**src/rtl/rega_scheduler.sv**
```systemverilog
// rega_scheduler: central sequencer for the irrigation controller.
// Arbitrates the shared water line between aspersion, drip and the
// fertilization sequence (fill -> mix -> clean). Paced by a one-cycle Tick.
//
// Ports:
//   Clk, Rst        clock, asynchronous active-high reset
//   Tick            one-Clk timebase pulse
//   Us, Bs, Vs, T1  soil dry, tank above low mark, tank full, high temperature
//   Adub            fertilization request (level; its rising edge is latched)
//   A, G, Ve        aspersion, drip and tank inlet valves
//   Mist, Limp      mixer and cleaning pump
//   Busy, Err       active-sequence flag, sticky fault flag
//   State, Tmr      current state code, remaining ticks in timed states
module rega_scheduler #(
   parameter int unsigned T_ASP   = 10,
   parameter int unsigned T_GOT   = 15,
   parameter int unsigned T_MIX   = 5,
   parameter int unsigned T_LIMP  = 8,
   parameter int unsigned T_FILL  = 20,
   parameter int unsigned TIMER_W = 5
) (
   input  logic               Clk,
   input  logic               Rst,
   input  logic               Tick,
   input  logic               Us,
   input  logic               Bs,
   input  logic               Vs,
   input  logic               T1,
   input  logic               Adub,
   output logic               A,
   output logic               G,
   output logic               Ve,
   output logic               Mist,
   output logic               Limp,
   output logic               Busy,
   output logic               Err,
   output logic [2:0]         State,
   output logic [TIMER_W-1:0] Tmr
);

   typedef enum logic [2:0] {
      StIdle  = 3'd0,
      StAsp   = 3'd1,
      StGot   = 3'd2,
      StFill  = 3'd3,
      StMix   = 3'd4,
      StLimp  = 3'd5,
      StFault = 3'd6
   } state_e;

   state_e               state_q, state_d;
   logic [TIMER_W-1:0]   tmr_q, tmr_d;
   logic                 pend_q, pend_d;
   logic                 adub_q;
   logic                 expire;
   logic                 sensor_bad;

   // Expiry is the Tick that would take the counter from 1 to 0.
   assign expire     = Tick && (tmr_q == TIMER_W'(1));
   assign sensor_bad = Vs && !Bs;

   // Next-state logic; the sensor fault check precedes every other decision.
   always_comb begin
      state_d = state_q;
      case (state_q)
         StIdle: begin
            if (sensor_bad)      state_d = StFault;
            else if (pend_q)     state_d = Vs ? StMix : StFill;
            else if (Us && Bs)   state_d = (Vs && !T1) ? StAsp : StGot;
         end
         StAsp, StGot: begin
            // Abort beats preempt beats expiry; all three land in IDLE.
            if (sensor_bad)      state_d = StFault;
            else if (!Bs)        state_d = StIdle;
            else if (pend_q)     state_d = StIdle;
            else if (expire)     state_d = StIdle;
         end
         StFill: begin
            if (sensor_bad)      state_d = StFault;
            else if (Vs)         state_d = StMix;
            else if (expire)     state_d = StFault;
         end
         StMix: begin
            if (sensor_bad)      state_d = StFault;
            else if (expire)     state_d = StLimp;
         end
         StLimp: begin
            if (sensor_bad)      state_d = StFault;
            else if (expire)     state_d = StIdle;
         end
         StFault: state_d = StFault;
         default: state_d = StIdle;
      endcase
   end

   // Timer loads on the entry edge, so a Tick coincident with entry is not counted.
   always_comb begin
      tmr_d = tmr_q;
      if (state_d != state_q) begin
         case (state_d)
            StAsp:   tmr_d = TIMER_W'(T_ASP);
            StGot:   tmr_d = TIMER_W'(T_GOT);
            StFill:  tmr_d = TIMER_W'(T_FILL);
            StMix:   tmr_d = TIMER_W'(T_MIX);
            StLimp:  tmr_d = TIMER_W'(T_LIMP);
            default: tmr_d = '0;
         endcase
      end else if (Tick && (tmr_q != '0)) begin
         tmr_d = tmr_q - TIMER_W'(1);
      end
   end

   // A fresh request edge wins over the clear on MIX entry so it is not lost.
   always_comb begin
      pend_d = pend_q;
      if ((state_d == StMix) && (state_q != StMix)) pend_d = 1'b0;
      if (Adub && !adub_q)                          pend_d = 1'b1;
   end

   always_ff @(posedge Clk or posedge Rst) begin
      if (Rst) begin
         state_q <= StIdle;
         tmr_q   <= '0;
         pend_q  <= 1'b0;
         adub_q  <= 1'b0;
      end else begin
         state_q <= state_d;
         tmr_q   <= tmr_d;
         pend_q  <= pend_d;
         adub_q  <= Adub;
      end
   end

   // Actuator outputs are flops decoded from the next state, so they track State exactly.
   always_ff @(posedge Clk or posedge Rst) begin
      if (Rst) begin
         A    <= 1'b0;
         G    <= 1'b0;
         Ve   <= 1'b0;
         Mist <= 1'b0;
         Limp <= 1'b0;
         Busy <= 1'b0;
         Err  <= 1'b0;
      end else begin
         A    <= (state_d == StAsp);
         G    <= (state_d == StGot);
         Ve   <= (state_d == StFill);
         Mist <= (state_d == StMix);
         Limp <= (state_d == StLimp);
         Busy <= (state_d != StIdle) && (state_d != StFault);
         Err  <= (state_d == StFault);
      end
   end

   assign State = state_q;
   assign Tmr   = tmr_q;

endmodule

```
**config.mk**
```make
export PLATFORM = ihp-sg13g2
export DESIGN_NAME = rega_scheduler
export DESIGN_NICKNAME = d
export VERILOG_FILES = /design/src/rtl/rega_scheduler.sv
export SDC_FILE = /design/constraint.sdc
export NUM_CORES = 1
export LEC_CHECK = 0
export BUFFER_PORTS_ARGS = -buffer_cell sg13g2_buf_4
export CORE_AREA = 30 30 93 96
export DETAILED_ROUTE_END_ITERATION = 6
export DIE_AREA = 0 0 123 126
export PLACE_DENSITY = 0.85
export SYNTH_ARGS = -nofsm -noshare
export SYNTH_HDL_FRONTEND = slang
export SYNTH_SLANG_ARGS = --single-unit
```
**constraint.sdc**
```tcl
create_clock -name Clk -period 2.8 [get_ports Clk]
set_input_delay 0.56 -clock Clk [delete_from_list [all_inputs] [get_ports Clk]]
set_output_delay 0.56 -clock Clk [all_outputs]
set_load 0.1 [all_outputs]
```
==> flow_summary.ini, run 1 <==
[clock_network]
ctsResizeCount = 0
clock-sinks = 17
cts_root_buffer = buf_2
htreeDepth = 2
clock_latency_ns = 0.19
cts_buffers = 5
clkTransAtPathRegs_ns = 0.06
ctsHoldBuffers = 0
post-cts-setup-buffers = 0
cts.path.max_buffers = 2
cts_tree = built

[drt]
postRouteAntennaNets = 0
wirelength_um = 3611
drt_iter0_drc = 112
drt_pre_antenna_iters = 4
vias = 928
vias_per_cell = 5.949
routedWlPerCell_um = 23.15
drcViolationCount = 0

[hold_path]
hp-class = flip-flop to flip-flop
holdCritStartpoint = adub_q
worstHoldEndpoint = pend_q
min_delay_path_depth = 2

[synthesis]
synth_warnings = 1
netlist_area_um2 = 1918
synth_cells = 126
synth.distinct_cells = 27
synth_fp_nets = 134
synth.avg_cell_area_um2 = 15.22
synth_seq_cells = 17
ys_seq_area_share_pct = 43.43

[setup_path]
reg2reg_depth = 7
crit_required_ns = 2.86
setup.worst_path.end_class = flip-flop
crit_buf_inv = 2
cp.depth = 8
rr_startpoint = Tmr[3]
crit_top_cell = a221oi_1
r2r-end = Tmr[3]
cpMaxStageDelayCell = nand4_1
r2r_setup_slack_ns = 1.10
crit_path_max_fanout = 8
critPathTopFamily = simple AND/OR/NAND/NOR gates
crit_type = input pin to flip-flop
crit_arrival_ns = 1.91
cp_cell_sequence = buf_4, buf_1, nand2b_1, a221oi_1, nor2_1, a221oi_1, nand4_1, mux2_1
slowest_delay_ns = 0.36
startpoint_type = input pin

[sta]
tightest_slew_ns = 0.3827
rsz0062_at_grt = false
drv_fanout = 0
relSlewSlack_pct = 84.74
post-route-period-util_pct = 65.85
finalClockSkew_ns = 0.007362
min_period_ns = 1.844
setup-tns-final_ns = 0
fmax_mhz = 542.4
slew_viol_final = 0
setup_viol = 0
hold_violations = 0

[power]
power.total_mw = 1.285
vdd_drop_max_uv = 3771
power.share.sequential_pct = 38.6
switching_share_pct = 43.95
p_comb_share_pct = 54.2
p_switching_mw = 0.5647
clkPwrFrac_pct = 7.1
p_int_mw = 0.7200
leakagePower_nw = 121.7
powerDensity_nw_per_um2 = 568.3

[floorplanning]
tapCellCount = 0
die_area_um2 = 15500
die_h_um = 126
start_util_pct = 47.83
coreArea_um2 = 4010
die_x_um = 123
ios = 23
placement_rows = 17

[finish]
antenna_cells = 0
area_delta_synth_final_pct = 17.88
multiInputGateArea_um2 = 952.6
drive_gt1_share_pct = 19.87
final_util_pct = 56.38
regArea_um2 = 832.8
fill_cells = 228
fin_nets = 163
stdcell_count = 156

[global_routing]
grt_usage_pct = 3.312
grt-ovfl-total = 0
grt_pass1_wl_um = 5666
grt_pass1_vias = 867
antenna_found_initial = 0
grt_max_degree = 9

[placed_design]
dpl.cell_count = 148
gp_congestion = 0.5133
portBuffers = 22
dp_hpwl_um = 3026

[flow_run]
drv_cap = 0

[status]
status = complete, no violations
[metal layers]
layer	vias up	global-route usage, %	wire, um	part of all wire (%)
Metal3	21	4.773	1518	42
Metal1	497	-	-	-
Metal4	0	0	92	2.5
Metal2	410	9.023	2000	55
Metal5	-	0	0	0
[per-stage QoR]
step / setup WS (ns) / hold slack (ns) / area [um^2]
finish: 0.9563 / 0.3201 / 2261
global route: 0.8564 / 0.3568 / 2261
CTS: 0.9965 / 0.3295 / 2261
detailed placement: 0.8014 / 0.3004 / 2199
global placement: 0.8429 / 0.3013 / 2199
floorplan: 1.116 / 0.2846 / 1918
[cells in the final DEF (no fill, tap or decap)]
cell,n
a21oi_1,8
nand4_1,1
nand3b_1,1
xor2_1,1
and2_2,1
dfrbpq_1,17
a22oi_1,2
nand2_1,10
buf_4,22
o21ai_1,12
a221oi_1,4
and2_1,5
nand3_1,1
inv_1,11
or3_1,1
buf_1,7
mux2_1,7
or2_2,1
nor3_1,4
a21o_1,2
nand2b_1,9
xnor2_1,3
buf_2,5
nor2_1,15
nor2b_1,4
nand2_2,1
nor4_2,1
[power by group through the flow]
stage / registers [mW] / logic [mW] / clock network, mW
after global routing: 0.503 / 0.746 / 0.104
after floorplan: 0.737 / 0.316 / 0
after detailed placement: 0.501 / 0.703 / 0
final: 0.497 / 0.697 / 0.0918
after global placement: 0.499 / 0.684 / 0
after CTS: 0.497 / 0.703 / 0.0963
[worst min-delay path, delay by kind of cell, from the launching register on]
family             cells  cell delay, ns
AOI/OAI and AO/OA      1            0.04
DFF                    1            0.18
and+or+nand+nor        1            0.06
[registers in the layout, summed over array words and instances, names as in the netlist]
name and flops:
Limp 1, Tmr 5, State 3, Err 1
Ve 1, adub_q 1, Mist 1, Busy 1
G 1, pend_q 1, A 1
[how the worst max path moves through the flow]
stage,slack [ns],from,to
floorplan,1.12,Vs,Tmr[4]
global placement,0.84,Bs,Tmr[3]
detailed placement,0.80,Bs,Tmr[0]
CTS,1.0,Bs,Tmr[2]
global route,0.86,Vs,Tmr[2]
finish,0.96,Bs,Tmr[2]
[Yosys cell counts]
cell type | n | area (um^2)
dfrbpq_1 | 17 | 832.8
nor2b_1 | 4 | 36.29
a21oi_1 | 8 | 72.58
a21o_1 | 2 | 25.40
nand3b_1 | 1 | 12.70
nand3_1 | 1 | 9.072
nand2_1 | 10 | 72.58
nor2_1 | 15 | 108.9
buf_2 | 4 | 36.29
inv_1 | 8 | 43.55
mux2_1 | 7 | 127.0
xnor2_1 | 3 | 43.55
or2_2 | 1 | 10.89
xor2_1 | 1 | 14.52
o21ai_1 | 12 | 108.9
buf_4 | 2 | 29.03
and2_2 | 1 | 10.89
nand4_1 | 1 | 10.89
nand2b_1 | 9 | 81.65
or3_1 | 1 | 12.70
nor3_1 | 4 | 36.29
buf_8 | 1 | 23.59
nor4_2 | 1 | 21.77
a22oi_1 | 2 | 21.70
and2_1 | 5 | 45.36
a221oi_1 | 4 | 58.06
nand2_2 | 1 | 10.89
[cell type report]
cell class | count | area share [%]
multi-input cells | 94 | 42.13
repair buffers | 29 | 16.37
clock inverters | 3 | 0.7223
inverters | 8 | 1.926
flip-flops and latches | 17 | 36.84
clock buffers | 5 | 2.006
[cells by family after synthesis]
group / Yosys count / share of synthesized area (%)
AND/OR/NAND/NOR: 55 / 25.07
AO/OA/AOI/OAI: 28 / 14.94
flip-flops: 17 / 43.43
buffers and inverters: 15 / 6.907
multiplexers: 7 / 6.623
XOR/XNOR: 4 / 3.028
No activity file was read; power rests on OpenSTA's default activity.
==> inputs of run 2 (changes only) <==
--- a/config.mk
+++ b/config.mk
@@ -9,7 +9,7 @@
 export CORE_AREA = 30 30 93 96
 export DETAILED_ROUTE_END_ITERATION = 6
 export DIE_AREA = 0 0 123 126
-export PLACE_DENSITY = 0.85
+export PLACE_DENSITY = 0.88
 export SYNTH_ARGS = -nofsm -noshare
 export SYNTH_HDL_FRONTEND = slang
 export SYNTH_SLANG_ARGS = --single-unit
==> constraint.sdc (replaced) <==
create_clock -name Clk -period 1.5 [get_ports Clk]
set_input_delay 0.3 -clock Clk [delete_from_list [all_inputs] [get_ports Clk]]
set_output_delay 0.3 -clock Clk [all_outputs]
set_load 0.1 [all_outputs]
==> run 2 against run 1 <==
Largest cell class unchanged. Critical path type is now flip-flop to flip-flop. Sequential power rose by 91%. Clock skew barely moved. Highest routed layer unchanged. Hold slack got worse by 0.12 ns. Setup slack got worse by 0.93 ns. Cell count rose by 15%. Final area rose by 9.2%. Power rose by 100%. Utilization rose by 5.2 points. Critical path depth did not move. Combinational power rose by 110%. First-iteration DRC count rose by 45%. Global-route usage rose by 0.12 points.
==> flow_summary.ini, run 2 (synthesis gave the netlist of run 1 again) <==
[status]
status = complete, no violations

[finish]
drive_gt1_share_pct = 26.26
largest_reg_flops = 5
final_cell_mix = 25 x buf_1, 23 x buf_4, 14 x nor2_1
antenna_cells = 0
fin_area_um2 = 2469
layout_commonest_cell = buf_1
fin_nets = 186
area_delta_synth_final_pct = 28.76

[global_routing]
grt_pass1_vias = 956
antenna_found_initial = 0
grt_usage_pct = 3.434
grt_max_degree = 9
grt_pass1_wl_um = 6033
grt-ovfl-total = 0

[hold_path]
hp-class = input pin to flip-flop

[setup_path]
reg2reg_depth = 8
startpoint_type = flip-flop
crit_path_max_fanout = 6
crit_type = flip-flop to flip-flop
cp-startpoint = Tmr[3]
crit_required_ns = 1.57
rr_startpoint = Tmr[3]
r2r_setup_slack_ns = 0.03
crit_path_end = Tmr[2]
setup.worst_path.end_class = flip-flop
crit_arrival_ns = 1.54
r2r-end = Tmr[2]

[clock_network]
clock_latency_ns = 0.19
htreeDepth = 2
cts_buffers = 5
cts_tree = built
clock-sinks = 17
clkTransAtPathRegs_ns = 0.06
cts.path.max_buffers = 2
cts_root_buffer = buf_2

[placed_design]
dp_hpwl_um = 3375
portBuffers = 22
preCtsSetupSlack_ns = -0.07134
placed_area_um2 = 2321
gp_congestion = 0.4831

[sta]
hold_violations = 0
slew_viol_final = 0
setup_viol = 0
hold_ws_ns = 0.1954
fin_ws_ns = 0.02725
relSlewSlack_pct = 91.27
fmax_mhz = 679.0
drv_fanout = 0
finalClockSkew_ns = 0.007095
post-route-period-util_pct = 98.18
rsz0062_at_grt = true
setup-tns-final_ns = 0
tightest_slew_ns = 0.2189
min_period_ns = 1.473

[drt]
drt_iter0_drc = 162
vias = 1117
drcViolationCount = 0
vias_per_cell = 6.240
wirelength_um = 4297
routedWlPerCell_um = 24.01
postRouteAntennaNets = 0
drt_pre_antenna_iters = 4

[floorplanning]
die_h_um = 126
coreArea_um2 = 4010
die_area_um2 = 15500
die_x_um = 123
tapCellCount = 0
start_util_pct = 47.83
placement_rows = 17
ios = 23

[power]
powerDensity_nw_per_um2 = 1056
vdd_drop_max_uv = 9870
leakagePower_nw = 114.1

[flow_run]
drv_cap = 0
==> run 2: worst min-delay path by stage <==
stage,from,endpoint,slack [ns],depth (start not counted)
3_5_place_dp,adub_q,pend_q,0.30,2
6_report,Adub,adub_q,0.20,1
5_1_grt,Adub,adub_q,0.18,1
2_1_floorplan,adub_q,pend_q,0.28,2
4_1_cts,Adub,adub_q,0.19,1
3_3_place_gp,adub_q,pend_q,0.30,2
==> run 2: routing by layer <==
metal   vias to the layer above  wire length (um)  track usage [%]  part of all wire, %
Metal5                        -                 0                0                    0
Metal4                        0               393                0                  9.1
Metal3                       70              1541            4.457                   36
Metal2                      505              2362            10.01                   55
Metal1                      542                 -                -                    -
==> run 2: power by group <==
group,switching (mW),internal (mW)
combinational,0.929,0.551
sequential,0.0988,0.851
clock,0.105,0.0722
total,1.13,1.47
==> run 2: stage by stage <==
stage / power, mW / utilization (%) / std cells
final: 2.608 / 61.58 / 179
after detailed placement: 2.354 / 57.87 / 162
after floorplan: 1.982 / - / 126
after CTS: 2.528 / 59.41 / 170
after global routing: 2.723 / 61.58 / 179
after global placement: 2.308 / 57.87 / 162
==> run 2: final cells by class <==
class                           count  area [um^2]
Sequential cell                    17        847.3
Timing Repair Buffer               52        551.6
Inverter                            8        43.55
Fill cell                         207         1540
Clock buffer                        5        45.36
Multi-Input combinational cell     94        965.3
Clock inverter                      3        16.33
==> run 2: critical path, cell delays in order, from the launching register on <==
cell and delay (ns):
dfrbpq_2 0.22, nor4_2 0.23, and2_2 0.19, nor2_2 0.05, a221oi_1 0.19, buf_2 0.16, nand2_2 0.09, xnor2_1 0.12
mux2_1 0.12
==> run 2: what timing repair did <==
item | in CTS | in global routing
endpoints found under the setup margin | 0 | 6
hold buffers | 0 | 0
endpoints found under the hold margin | 0 | 0
gates resized for setup | 0 | 4
setup buffers | 0 | 10
